===== config.mk =====
export PLATFORM = ihp-sg13g2
export DESIGN_NAME = viterbi_traceback
export DESIGN_NICKNAME = d
export VERILOG_FILES = /design/src/rtl/viterbi_pkg.sv /design/src/rtl/viterbi_sv_mem.sv /design/src/rtl/viterbi_traceback.sv
export SDC_FILE = /design/constraint.sdc
export NUM_CORES = 1
export LEC_CHECK = 0
export ABC_AREA = 1
export BUFFER_PORTS_ARGS = -buffer_cell sg13g2_buf_2
export CAP_MARGIN = 20
export CELL_PAD_IN_SITES_DETAIL_PLACEMENT = 2
export CELL_PAD_IN_SITES_GLOBAL_PLACEMENT = 2
export CORE_ASPECT_RATIO = 1.5
export CORE_UTILIZATION = 37
export DETAILED_ROUTE_END_ITERATION = 16
export PLACE_DENSITY_LB_ADDON = 0.1
export SLEW_MARGIN = 40
export SYNTH_ARGS = -nofsm -noshare
export SYNTH_HDL_FRONTEND = slang
export SYNTH_SLANG_ARGS = --single-unit

===== constraint.sdc =====
create_clock -name clk -period 1.1 [get_ports clk]
set_clock_uncertainty 0.05 [all_clocks]
set_input_delay 0.165 -clock clk [delete_from_list [all_inputs] [get_ports clk]]
set_output_delay 0.165 -clock clk [all_outputs]
set_load 0.01 [all_outputs]

===== src/rtl/viterbi_pkg.sv =====
// Shared types and constants for the 4-state (K=3) Viterbi decoder survivor/traceback path.
package viterbi_pkg;

  localparam logic [1:0] ST_00 = 2'b00;
  localparam logic [1:0] ST_01 = 2'b01;
  localparam logic [1:0] ST_10 = 2'b10;
  localparam logic [1:0] ST_11 = 2'b11;

  localparam int FRAME_LEN_DEF = 8;

  typedef enum logic [1:0] {
    TB_WRITE    = 2'b00,
    TB_WAIT_SEL = 2'b01,
    TB_TRACE    = 2'b10
  } tb_state_e;

  // One trellis step of survivors; element [s] is the predecessor of state s.
  typedef logic [3:0][1:0] sv_vec_t;

endpackage


===== src/rtl/viterbi_sv_mem.sv =====
// Survivor-path register file: FRAME_LEN survivor vectors, synchronous write, combinational read.
import viterbi_pkg::*;

module viterbi_sv_mem #(
  parameter int FRAME_LEN = FRAME_LEN_DEF,
  parameter int PTR_W     = $clog2(FRAME_LEN)
) (
  input  logic             clk,
  input  logic             we,
  input  logic [PTR_W-1:0] waddr,
  input  sv_vec_t          wdata,
  input  logic [PTR_W-1:0] raddr,
  output sv_vec_t          rdata
);

  sv_vec_t mem_r [FRAME_LEN];

  // Survivor storage write port; contents are deliberately left unreset.
  always_ff @(posedge clk) begin
    if (we) begin
      mem_r[waddr] <= wdata;
    end
  end

  assign rdata = mem_r[raddr];

endmodule


===== src/rtl/viterbi_traceback.sv =====
// Survivor memory plus traceback FSM: stores a frame of ACS decisions, then walks back
// from the selected end state one step per cycle and emits the frame in forward bit order.
import viterbi_pkg::*;

module viterbi_traceback #(
  parameter int FRAME_LEN = FRAME_LEN_DEF,
  parameter int PTR_W     = $clog2(FRAME_LEN)
) (
  input  logic                 clk,
  input  logic                 rst,
  input  logic                 sv_valid,
  input  logic [1:0]           prv_st_00,
  input  logic [1:0]           prv_st_01,
  input  logic [1:0]           prv_st_10,
  input  logic [1:0]           prv_st_11,
  input  logic                 sel_valid,
  input  logic [1:0]           sel_node,
  output logic                 sv_ready,
  output logic                 dec_valid,
  output logic [FRAME_LEN-1:0] dec_data,
  output logic                 overrun
);

  localparam logic [PTR_W-1:0] LAST_IDX = PTR_W'(FRAME_LEN - 1);
  localparam logic [PTR_W-1:0] ZERO_IDX = {PTR_W{1'b0}};

  tb_state_e            state_r;
  logic [PTR_W-1:0]     wr_idx_r;
  logic [PTR_W-1:0]     rd_idx_r;
  logic [1:0]           cur_st_r;
  logic [FRAME_LEN-1:0] dec_data_r;
  logic                 dec_valid_r;
  logic                 overrun_r;
  logic                 sv_ready_r;
  logic                 we_s;
  sv_vec_t              wr_vec_s;
  sv_vec_t              rd_vec_s;

  // sv_ready_r is high exactly in TB_WRITE, so it doubles as the write qualifier.
  assign we_s     = sv_valid & sv_ready_r;
  assign wr_vec_s = {prv_st_11, prv_st_10, prv_st_01, prv_st_00};

  viterbi_sv_mem #(
    .FRAME_LEN (FRAME_LEN),
    .PTR_W     (PTR_W)
  ) u_sv_mem (
    .clk   (clk),
    .we    (we_s),
    .waddr (wr_idx_r),
    .wdata (wr_vec_s),
    .raddr (rd_idx_r),
    .rdata (rd_vec_s)
  );

  // Frame write / select wait / traceback sequencer with registered outputs.
  always_ff @(posedge clk or posedge rst) begin
    if (rst) begin
      state_r     <= TB_WRITE;
      wr_idx_r    <= ZERO_IDX;
      rd_idx_r    <= ZERO_IDX;
      cur_st_r    <= ST_00;
      dec_data_r  <= {FRAME_LEN{1'b0}};
      dec_valid_r <= 1'b0;
      overrun_r   <= 1'b0;
      sv_ready_r  <= 1'b1;
    end else begin
      dec_valid_r <= 1'b0;
      if (sv_valid && !sv_ready_r) begin
        overrun_r <= 1'b1;
      end
      case (state_r)
        TB_WRITE: begin
          if (sv_valid) begin
            if (wr_idx_r == LAST_IDX) begin
              wr_idx_r   <= ZERO_IDX;
              state_r    <= TB_WAIT_SEL;
              sv_ready_r <= 1'b0;
            end else begin
              wr_idx_r <= wr_idx_r + PTR_W'(1);
            end
          end
        end
        TB_WAIT_SEL: begin
          if (sel_valid) begin
            cur_st_r <= sel_node;
            rd_idx_r <= LAST_IDX;
            state_r  <= TB_TRACE;
          end
        end
        TB_TRACE: begin
          // The bit for step i is the MSB of the state reached at step i.
          dec_data_r[rd_idx_r] <= cur_st_r[1];
          cur_st_r             <= rd_vec_s[cur_st_r];
          if (rd_idx_r == ZERO_IDX) begin
            dec_valid_r <= 1'b1;
            state_r     <= TB_WRITE;
            sv_ready_r  <= 1'b1;
          end else begin
            rd_idx_r <= rd_idx_r - PTR_W'(1);
          end
        end
        default: begin
          state_r    <= TB_WRITE;
          sv_ready_r <= 1'b1;
        end
      endcase
    end
  end

  assign sv_ready  = sv_ready_r;
  assign dec_valid = dec_valid_r;
  assign dec_data  = dec_data_r;
  assign overrun   = overrun_r;

endmodule

Word level (Yosys, flattened, before mapping)
Memory sizes are Yosys's and may differ from the RTL's.
Index checks and enable logic that the tools add are counted.
- flip-flop bits (word level): 21
- memory bits (writable): 64
- bits of input ports: 14
- output and inout bits: 11
- word-level logic and storage cells: 59
- memories: 1
- memories (name ; depth ; width ; read ports ; clocked after memory_dff ; wr ports ; RTL line ; RTL):
    u_sv_mem.mem_r ; 8 ; 8 ; 1 ; 0 ; 1 ; viterbi_sv_mem.sv:16 ; sv_vec_t mem_r [FRAME_LEN];
- add/subtract/negate cells: 2
- $lt $le $gt $ge: 3
- equal/unequal tests: 8
- muxes and demuxes: 24
- bitwise logic cells: 2
- reduce and logical (&&, ||, !) cells: 11
- operator list (kind ; number):
    $mux W2 ; 6
    $ne A2 B2 Y1 const B ; 5
    $mux W3 ; 3
    $bwmux W8 ; 1
    $mux W1 ; 8
    $reduce_and A4 Y1 ; 2
    $pmux W2 S3 ; 1
    $pmux W3 S2 ; 1
    $bmux W2 S2 ; 1
    $lt A3 B4 Y1 const B ; 1
    $pmux W2 S2 ; 1
    $reduce_and A2 Y1 ; 2
    $add A3 B1 Y3 const B ; 1
    $demux W1 S3 ; 1
    $eq A3 B3 Y1 const B ; 1
    $ge A3 B1 Y1 const B ; 1
    $logic_not A3 Y1 ; 1
    $lt A2 B3 Y1 const B ; 1
    $pmux W1 S3 ; 1
    $reduce_and A3 Y1 ; 1
    $sub A3 B1 Y3 const B ; 1
    $eq A2 B1 Y1 const B ; 1
    $eq A2 B2 Y1 const B ; 1
    $logic_and A1 B1 Y1 ; 2
    other kinds (5) ; 5

Depth between registers and ports, before layout
Gate-level depths: netlist (run 1).
- word-level depth: 5
- mapped depth: 11
- mapped depth without buffers: 10

Hierarchy
A second synthesis (run 1) with hierarchy kept.
- cell total of the unflattened synthesis: 541
- area total of the unflattened synthesis: 7863.6 µm²
- modules (own cells, without submodules) (module ; instances ; cells an instance ; area an instance (µm²) ; sequential area each (µm²)):
    viterbi_sv_mem ; 1 ; 423 ; 6054.7 ; 3135.3
    viterbi_traceback ; 1 ; 118 ; 1808.9 ; 1028.8

Worst setup path before layout (run 1)
OpenSTA, ideal clock, no wires.
- kind: reg-to-reg
- from: register rd_idx_r[1]
- to: register cur_st_r[1]
- setup time: 117 ps
- arrival time: 877 ps
- required time: 933 ps
- setup slack: 57 ps
- stages on the path, launching flop included: 10
- buffers on the path: 1
- clock period less this slack: 1043 ps
- path through: dfrbpq_1 > inv_2 > nor2_2 > buf_8 > a22oi_1 > nand3_1 > nand3_1 > nand3_1 > nand3_1 > nand2_1
- cells in the longest elaborated chain, start to end: 4
- ends and longest elaborated chain (item ; RTL line ; RTL):
    from (decl) ; viterbi_traceback.sv:29 ; logic [PTR_W-1:0] rd_idx_r;
    from (signal assigned) ; viterbi_traceback.sv:99 ; rd_idx_r <= rd_idx_r - PTR_W'(1);
    $mem_v2 Z8 W8 ; -- ;
    $bmux W2 S2 ; viterbi_traceback.sv:93 ; cur_st_r <= rd_vec_s[cur_st_r];
    $mux W2 (implied by the code) ; viterbi_traceback.sv:93 ;
    $pmux W2 S2 ; viterbi_traceback.sv:71 ; case (state_r)
    to (signal assigned) ; viterbi_traceback.sv:85 ; cur_st_r <= sel_node;
    to (signal assigned) ; viterbi_traceback.sv:93 ;
    to (decl) ; viterbi_traceback.sv:30 ; logic [1:0] cur_st_r;
No other way between the ends. The select of a mux whose other input is x is not followed.
A chain may end at the register's enable or synchronous reset.

Worst setup path after layout (run 1)
- from: register rd_idx_r[2]
- to: register cur_st_r[0]
The elaborated chain is that of the path after synthesis.

==> metrics, run 1 <==
commonest non-fill, non-tap cell in the layout=nand2_1; CP Class=flip-flop to flip-flop; die height=205.6 um; DRC violations left=0; P_leak=642.1 nW; CTS Sinks=85; worst hold path depth=3; r2r endpoint=cur_st_r[0]$_DFFE_PP0P_; Worst Hold Path EP=cur_st_r[1]$_DFFE_PP0P_; clock tree buffer depth=2; GRT Overall Usage=7.704%; failing checks=max-fanout violations, negative setup slack; Tcrit/Tclk final=109.3%; Min-Delay Path Class=primary input to flip-flop; mean number of vias per cell=about 5.6; Root Driver=buf_8; Die ar.=30590 um^2; Critical Path RT=1.22 ns; Ant. Diodes=0; Yosys reg bits=85; Nets=608; final setup vio count=2; Reg area=4169 um^2; area of the multi-input gates=2578 um^2; most frequent cells in the layout=84 x nand2_1, 82 x dfrbpq_1, 64 x tiehi; startpoint types=flip-flop; DP Cell Count=558; clock-pin slew on the worst setup and hold paths=roughly 0.030 ns; inserted tap cell count=0; largest net degree at the start of global routing=17; share of post-route cells with drive strength above 1=18.74%; # IOs=25; Slew @ Worst Pin=0.2616 ns; Total Wirelength=16780 um; grt total ovfl=0; min-delay src=sel_node[1]; H-tree levels=4; Iteration-0 DRC Markers=100; Final min period=between 1 and 1.5 ns; fill count=1202; number of global-route vias before repair=3615; slew margin rel.=89.57%; Crit Reg-Reg Startpoint=rd_idx_r[2]$_DFFE_PP0P_; Cells after Synth=428; peak supply drop=19420 uV; R2R depth=9; Initial Utilization=approximately two fifths; Die X-Extent=148.8 um; Max Cap Violations=0; GP Congestion=0.4702; Non-Filler Instances=603; crit-path max FO=6; fin worst setup slack=-0.1022 ns; Distinct cells, synth=24; crit path DAT=1.32 ns; setup slack, reg-to-reg=-0.10 ns; CTS buffer count=17; vias=3400; RSZ-0062 raised after global routing=yes; max-fanout violation count=1; mapped cell area=7181 um^2; P&R area growth vs syn=29.89%; sequential-to-total area share from yosys stat=57.99%; Cell Pwr Density=1402 nW/um^2; first-pass GRT wire length=around 26000 um; WL per Instance=~28 um; Buffers on Ports=24; fmax=831.8 MHz; fin. max-slew vios=0; Core Area=18840 um^2; crit path capture type=flip-flop; Syn Area/Cell=16.78 um^2; DR pass1 iterations=5; status=finished, violations left; CTS tree=built; Warnings, synthesis=1; Hold Violations, Final=0; # rows=44; Post-DRT Antenna Nets=0; antenna violations before repair=0; DP Wirelength=12680 um; total power=13.08 mW; later-pin clock latency in the skew report=approximately 0.3 ns
-- layout make-up --
type                       count  share of cell area [%]
clock inverter                11                  0.6419
multi-input combinational    294                   27.64
clock buffer                  17                   8.033
tie                           64                   4.980
inverter                      29                   1.887
sequential                    85                   44.70
timing repair buffer         103                   12.12
-- per-stage QoR --
stage,setup WS [ns],TNS [ns],cell area (um^2),util [%],hold slack (ns)
final,-0.1022,-0.1460,9328,49.51,0.07971
after global routing,-0.1695,-0.6034,9328,49.51,0.08423
after CTS,-0.05590,-0.1157,9206,48.86,0.07348
after detailed placement,-0.1226,-0.1823,8228,43.67,0.2337
after global placement,-0.05512,-0.06524,8228,43.67,0.2210
after floorplan,0.05651,0,7639,-,0.1965
-- kinds of logic (layout without fill, tap and decap cells) --
group	Yosys count	count (layout)	synth area share [%]
and+or+nand+nor	182	182	20.34
other	1	64	0.1011
buffers and inverters	48	160	6.873
xor gates and xnor gates	1	1	0.2021
DFF	85	85	57.99
AOI/OAI and AO/OA	111	111	14.50
-- metal layers --
metal	track usage (%)	part of all wire, %	wire [um]	up-vias
Metal1	-	-	-	1787
Metal2	22.14	63	10570	1577
Metal3	9.998	36	6018	36
Metal4	0	1.1	193	0
Metal5	0	0	0	-
-- worst max-delay path, cell delays in order, from the launching register on --
cell and delay, ns:
dfrbpq_2 0.24, nor2_2 0.09, buf_8 0.10, buf_8 0.07, a21oi_2 0.05, nand4_1 0.16
nand2_1 0.08, nand3_1 0.10, nand3_1 0.06, a21oi_1 0.07
-- report_power, final --
part	internal (mW)	switching [mW]
clock network	2.21	1.02
registers	6.05	0.563
logic	1.38	1.86
-- cell usage after synthesis, drive strengths merged --
library cell / number / area, um^2
a21o: 2 / 25.40
a21oi: 42 / 381.0
a22oi: 15 / 162.7
buf: 19 / 323.0
dfrbpq: 85 / 4164
inv: 29 / 170.6
nand2: 93 / 685.8
nand2b: 1 / 9.072
nand3: 30 / 272.2
nand4: 3 / 32.66
nor2: 41 / 312.1
nor2b: 9 / 81.65
nor3: 5 / 67.13
o21ai: 52 / 471.7
tiehi: 1 / 7.258
xnor2: 1 / 14.52
-- worst max-delay path by stage --
stage / start / slack [ns] / cells after the start / to
6_report: rd_idx_r[2]$_DFFE_PP0P_ / -0.10 / 9 / cur_st_r[0]$_DFFE_PP0P_
4_1_cts: rd_idx_r[1]$_DFFE_PP0P_ / -0.06 / 9 / cur_st_r[0]$_DFFE_PP0P_
5_1_grt: rd_idx_r[2]$_DFFE_PP0P_ / -0.17 / 9 / cur_st_r[0]$_DFFE_PP0P_
2_1_floorplan: rd_idx_r[1]$_DFFE_PP0P_ / 0.06 / 9 / cur_st_r[1]$_DFFE_PP0P_
3_3_place_gp: rd_idx_r[2]$_DFFE_PP0P_ / -0.06 / 8 / cur_st_r[0]$_DFFE_PP0P_
3_5_place_dp: rd_idx_r[2]$_DFFE_PP0P_ / -0.12 / 8 / cur_st_r[0]$_DFFE_PP0P_
-- timing repair --
action                                 CTS  global route
pin swaps                                6            11
setup buffers                            9             9
setup endpoints to repair                5            61
resized for setup                       15            18
hold buffers                             2             0
endpoints found under the hold margin    2             0
-- state kept, by name (all words and copies together), names as in the netlist --
name,cells
u_sv_mem.mem_r,64
wr_idx_r,3
overrun,1
rd_idx_r,3
dec_valid,1
cur_st_r,2
state_r,2
dec_data,8
sv_ready,1
Note: power is estimated with default switching activity, not from simulation.
==> run 2: changes to the inputs <==
--- a/config.mk
+++ b/config.mk
@@ -11,6 +11,7 @@
 export CELL_PAD_IN_SITES_DETAIL_PLACEMENT = 2
 export CELL_PAD_IN_SITES_GLOBAL_PLACEMENT = 2
 export CORE_ASPECT_RATIO = 1.5
+export CORE_MARGIN = 20
 export CORE_UTILIZATION = 37
 export DETAILED_ROUTE_END_ITERATION = 16
 export PLACE_DENSITY_LB_ADDON = 0.1
==> metrics, run 2 (same netlist as run 1, synthesis figures left out) <==
status=finished, violations left; failing checks=max-fanout violations, negative setup slack; startpoint types=flip-flop; slew margin rel.=89.08% (-0.49 points); commonest non-fill, non-tap cell in the layout=nand2_1; number of global-route vias before repair=3615 (unchanged); r2r endpoint=cur_st_r[0]$_DFFE_PP0P_; Nets=612 (+0.66%); P&R area growth vs syn=31.13%; crit path cell chain=inv_4 -> nor2_2 -> buf_2 -> buf_8 -> nand2_1 -> nand4_1 -> nand2_1 -> nand3_1 -> nand3_1 -> a21oi_1; H-tree levels=4 (unchanged); DRC violations left=0 (unchanged); Ant. Diodes=0 (unchanged); vias=3456 (+1.6%); Non-Filler Instances=607 (+0.66%); setup slack, reg-to-reg=-0.07 ns (+0.03 ns); Crit path largest cell delay=0.23 ns (about the same); DP Wirelength=12460 um (-1.8%); final setup vio count=3 (+1); CP Class=flip-flop to flip-flop; share of post-route cells with drive strength above 1=19.60% (+0.86 points); Tcrit/Tclk final=106.1% (-3.2 points); Critical Path RT=1.22 ns (about the same); later-pin clock latency in the skew report=0.30 ns (about the same); CTS tree=built; Slew @ Worst Pin=0.2739 ns (+0.01227 ns); Total Wirelength=16760 um (-0.14%); Iteration-0 DRC Markers=138 (+38%); largest net degree at the start of global routing=17 (unchanged); GP Congestion=0.4860 (+3.4%); DR pass1 iterations=4 (-1); clock-pin slew on the worst setup and hold paths=0.03 ns (about the same); crit-path max FO=6 (unchanged); total power=13.19 mW (+0.87%); CTS Sinks=85 (unchanged); peak supply drop=31410 uV (+62%); fmax=856.6 MHz (+3.0%); Cell Pwr Density=1401 nW/um^2 (about the same); antenna violations before repair=0 (unchanged); # rows=44 (unchanged); Hold Violations, Final=0 (unchanged); inserted tap cell count=0 (unchanged); mean number of vias per cell=5.694 (+0.98%); crit path capture type=flip-flop; first-pass GRT wire length=25110 um (-1.6%); Root Driver=buf_8; Largest Register=u_sv_mem.mem_r; Die X-Extent=153.8 um (+3.4%); # IOs=25 (unchanged); grt total ovfl=0 (unchanged); clock tree buffer depth=2 (unchanged); R2R depth=10 (+1); Max Cap Violations=0 (unchanged); max-fanout violation count=1 (unchanged); CP bufs+invs=3 (+1); RSZ-0062 raised after global routing=yes; fin worst setup slack=-0.06740 ns (+0.03477 ns); worst hold slack=0.04220 ns (-0.03751 ns); P_leak=637.6 nW (-0.69%); DP Area=8214 um^2 (-0.18%); WL per Instance=27.61 um (-0.80%); DP Cell Count=556 (-0.36%); fin. max-slew vios=0 (unchanged); most frequent cells in the layout=84 x nand2_1, 80 x dfrbpq_1, 64 x tiehi; GRT Overall Usage=7.044% (-0.66 points); CTS buffer count=17 (unchanged); Final min period=1.167 ns (-0.03477 ns); Final TNS setup=-0.1181 ns (+0.02782 ns); Post-DRT Antenna Nets=0 (unchanged); flip-flop count of the largest register after layout=64 (unchanged); Crit Reg-Reg Startpoint=rd_idx_r[2]$_DFFE_PP0P_; CP delay by family, top=simple AND/OR/NAND/NOR gates; Buffers on Ports=24 (unchanged); Min-Delay Path Class=primary input to async pin; Core Area=18840 um^2 (unchanged); die height=210.6 um (+2.4%); slowest stage cell, crit path=dfrbpq_2; Die ar.=32380 um^2 (+5.9%); final non-filler cell area=9417 um^2 (+0.95%); crit path DAT=1.29 ns (-0.03 ns); Initial Utilization=38.12% (unchanged)
[run 2: worst max path at each step]
stage / from / to / slack (ns) / depth (start not counted)
floorplan: rd_idx_r[1]$_DFFE_PP0P_ / cur_st_r[1]$_DFFE_PP0P_ / 0.06 / 9
global placement: sv_valid / u_sv_mem.mem_r[2][3]$_DFFE_PP_ / -0.09 / 6
detailed placement: sv_valid / u_sv_mem.mem_r[2][7]$_DFFE_PP_ / -0.13 / 6
CTS: rd_idx_r[1]$_DFFE_PP0P_ / cur_st_r[0]$_DFFE_PP0P_ / -0.03 / 11
global route: rd_idx_r[2]$_DFFE_PP0P_ / cur_st_r[0]$_DFFE_PP0P_ / -0.18 / 10
finish: rd_idx_r[2]$_DFFE_PP0P_ / cur_st_r[0]$_DFFE_PP0P_ / -0.07 / 10
[run 2: cell type report]
type,instances,area (um^2)
inverter,29,179.6
fill,1204,9424
multi-input combinational,294,2586
sequential,85,4173
clock inverter,11,59.88
clock buffer,17,749.3
timing repair buffer,107,1205
tie,64,464.5
[run 2: through the flow]
| stage | util, % | worst slack [ns] |
|---|---|---|
| after floorplan | - | 0.05651 |
| after global placement | 43.60 | -0.08738 |
| after detailed placement | 43.60 | -0.1299 |
| after CTS | 48.64 | -0.03477 |
| after global routing | 49.98 | -0.1763 |
| final | 49.98 | -0.06740 |
[run 2: power by group]
group	internal [mW]	switching, mW
sequential	6.06	0.594
combinational	1.45	1.86
clock	2.21	1.02
total	9.71	3.48
[run 2: timing repair]
item | 4_1_cts | 5_1_grt
endpoints found under the setup margin | 24 | 35
gates resized for setup | 11 | 33
gates cloned | 0 | 0
hold buffers | 2 | 0
endpoints found under the hold margin | 2 | 0
pin swaps | 5 | 20
setup buffers | 8 | 14
[run 2: metal layers]
layer	wire [um]	track usage (%)
Metal4	244	0.05595
Metal5	0	0
Metal2	10020	19.54
Metal3	6496	9.741
==> run 3: changes to the inputs <==
--- a/config.mk
+++ b/config.mk
@@ -5,15 +5,16 @@
 export SDC_FILE = /design/constraint.sdc
 export NUM_CORES = 1
 export LEC_CHECK = 0
-export ABC_AREA = 1
+export ABC_AREA = 0
 export BUFFER_PORTS_ARGS = -buffer_cell sg13g2_buf_2
 export CAP_MARGIN = 20
 export CELL_PAD_IN_SITES_DETAIL_PLACEMENT = 2
 export CELL_PAD_IN_SITES_GLOBAL_PLACEMENT = 2
 export CORE_ASPECT_RATIO = 1.5
 export CORE_MARGIN = 20
-export CORE_UTILIZATION = 37
+export CORE_UTILIZATION = 41
 export DETAILED_ROUTE_END_ITERATION = 16
+export HOLD_SLACK_MARGIN = 0.02
 export PLACE_DENSITY_LB_ADDON = 0.1
 export SLEW_MARGIN = 40
 export SYNTH_ARGS = -nofsm -noshare
==> metrics, run 3 <==
Distinct cells, synth=32 (+33%); Cells after Synth=297 (-31%); H-tree levels=4 (unchanged); Final min period=1.163 ns (-0.004309 ns); most frequent cells in the layout=88 x mux2_1, 82 x dfrbpq_1, 64 x tiehi; final non-filler cell area=9350 um^2 (-0.71%); Buffers on Ports=24 (unchanged); switch share=22.37% (-4.0 points); mapped cell area=7356 um^2 (+2.4%); max-fanout violation count=1 (unchanged); crit path capture type=flip-flop; final setup vio count=2 (-1); Tcrit/Tclk final=105.7% (-0.39 points); Warnings, synthesis=1 (unchanged); Iteration-0 DRC Markers=167 (+21%); DP Wirelength=10200 um (-18%); total power=13.85 mW (+5.0%); commonest cells in the netlist=88 x mux2_1, 85 x dfrbpq_1, 13 x nor2_1; Ant. Diodes=0 (unchanged); Max Cap Violations=0 (unchanged); Slew @ Worst Pin=0.1821 ns (-0.09179 ns); Reg area=4169 um^2 (about the same); area of the multi-input gates=2925 um^2 (+13%); Final TNS setup=-0.1044 ns (+0.01371 ns); fin worst setup slack=-0.06309 ns (+0.004309 ns); failing checks=max-fanout violations, negative setup slack; Initial Utilization=42.52% (+4.4 points); most used flip-flop cell after synthesis=dfrbpq_1; largest net degree at the start of global routing=17 (unchanged); sequential-to-total area share from yosys stat=56.61% (-1.4 points); area leader, netlist=dfrbpq_1; GRT Overall Usage=6.527% (-0.52 points); Cell Pwr Density=1482 nW/um^2 (+5.8%); P_leak=558.8 nW (-12%); grt total ovfl=0 (unchanged); Total Wirelength=14100 um (-16%); DRC violations left=0 (unchanged); first-pass GRT wire length=21400 um (-15%); CTS buffer count=17 (unchanged); CP Class=flip-flop to flip-flop; Min-Delay Path Class=primary input to flip-flop; clock-pin slew on the worst setup and hold paths=0.03 ns (about the same); share of post-route cells with drive strength above 1=18.54% (-1.1 points); CTS Sinks=85 (unchanged); Yosys top cell area share=56.61% (-1.4 points); fmax=859.8 MHz (+0.37%); crit-path max FO=7 (+1); die height=204.0 um (-3.1%); Hold Violations, Final=0 (unchanged); inserted tap cell count=0 (unchanged); # rows=42 (-4.5%); fin. max-slew vios=0 (unchanged); # IOs=25 (unchanged); DP Area=8384 um^2 (+2.1%); Post-DRT Antenna Nets=0 (unchanged); number of global-route vias before repair=3002 (-17%); clock power share=23.1% (-1.4 points); fill count=992 (-18%); antenna violations before repair=0 (unchanged); later-pin clock latency in the skew report=0.30 ns (about the same); Core Area=17300 um^2 (-8.2%); Pint=10.75 mW (+11%); Logic pwr share=28.1% (+3.0 points); most instantiated library cell after synthesis=mux2_1; RSZ-0062 raised after global routing=yes; P&R area growth vs syn=27.11%; Place WS=-0.08910 ns (+0.04084 ns); DP Cell Count=419 (-25%); Root Driver=buf_8; mean number of vias per cell=5.921 (+4.0%); status=finished, violations left; Largest Register=u_sv_mem.mem_r; Yosys reg bits=85 (unchanged); Non-Filler Instances=453 (-25%); clock tree buffer depth=2 (unchanged); WL per Instance=31.12 um (+13%); crit path DAT=1.28 ns (about the same); Synth area leaders=dfrbpq_1 57%, mux2_1 22%, mux4_1 5.7%, nand2b_1 1.5%, o21ai_1 1.5%; flip-flop count of the largest register after layout=64 (unchanged); vias=2682 (-22%); worst hold slack=0.04626 ns (+0.004067 ns); slew margin rel.=92.74% (+3.7 points); Syn Area/Cell=24.77 um^2 (+48%); Die X-Extent=149.4 um (-2.9%); GP Congestion=0.4715 (-3.0%); CTS tree=built; commonest non-fill, non-tap cell in the layout=mux2_1; peak supply drop=12400 uV (-61%); net switching power=3.099 mW (-11%); Critical Path RT=1.22 ns (about the same); Nets=458 (-25%); DR pass1 iterations=4 (unchanged); Seq pwr share=48.8% (-1.6 points); startpoint types=flip-flop; Die ar.=30480 um^2 (-5.9%); final core area utilization=54.05% (+4.1 points)
## run 3: cell count changes after synthesis, sizes merged, moves of 4 or more
cell	previous run	this run
mux4	0	11
o21ai	52	12
nor2	41	15
a21oi	42	3
mux2	0	88
a22oi	15	3
nand2b	1	12
buf	19	15
inv	29	7
nor2b	9	4
nor3	5	9
nand3	30	5
nand2	93	10
## run 3: logic make-up (layout without fill, tap and decap cells)
group	Yosys count	after routing	synth area share (%)
xor+xnor	3	3	0.5920
simple gates	66	66	8.708
mux	99	99	27.41
other cells	1	64	0.09867
compound gates	21	21	2.860
buf+inv	22	115	3.725
flops	85	85	56.61
## run 3: worst max-delay path, cell delays in order (launching register included)
cell and delay [ns]:
dfrbpq_2 0.22, buf_8 0.11, buf_8 0.08, mux2_1 0.14, mux4_1 0.16, nor2_1 0.04, or4_1 0.16, o21ai_1 0.09
## run 3: path summary, 6_finish.rpt
kind	from	to	slack, ns	depth (start not counted)
max	rd_idx_r[1]$_DFFE_PP0P_	cur_st_r[1]$_DFFE_PP0P_	-0.06	7
min	sv_valid	wr_idx_r[0]$_DFFE_PP0P_	0.05	3
max reg2reg	rd_idx_r[1]$_DFFE_PP0P_	cur_st_r[1]$_DFFE_PP0P_	-0.06	7
min reg2reg	overrun$_DFFE_PP0P_	overrun$_DFFE_PP0P_	0.23	1
max in group asynchronous	rst	dec_valid$_DFF_PP0_	0.26	5
min in group asynchronous	rst	wr_idx_r[1]$_DFFE_PP0P_	0.41	3
## run 3: repair_timing
action | CTS | global route
setup endpoints to repair | 2 | 17
gates resized for setup | 9 | 8
pin swaps | 0 | 3
hold buffers | 1 | 0
endpoints found under the hold margin | 1 | 0
setup buffers | 1 | 4
## run 3: power groups by stage
stage	sequential (mW)	clock [mW]	combinational [mW]
CTS	6.78	3.26	3.84
floorplan	6.55	0	2.85
finish	6.76	3.20	3.89
detailed placement	6.80	0	3.65
global placement	6.77	0	3.55
global route	6.88	3.38	4.21
## run 3: final cells by class
type	instances	share of cell area, %
Timing Repair Buffer	80	10.09
Multi-Input combinational cell	189	31.28
Clock inverter	11	0.6404
Sequential cell	85	44.60
Tie cell	64	4.968
Inverter	7	0.4075
Clock buffer	17	8.015
## run 3: routing by layer
metal	part of all wire [%]	wire (um)	global-route usage (%)
Metal4	1.3	177	0
Metal3	39	5461	9.226
Metal5	0	0	0
Metal2	60	8458	17.80
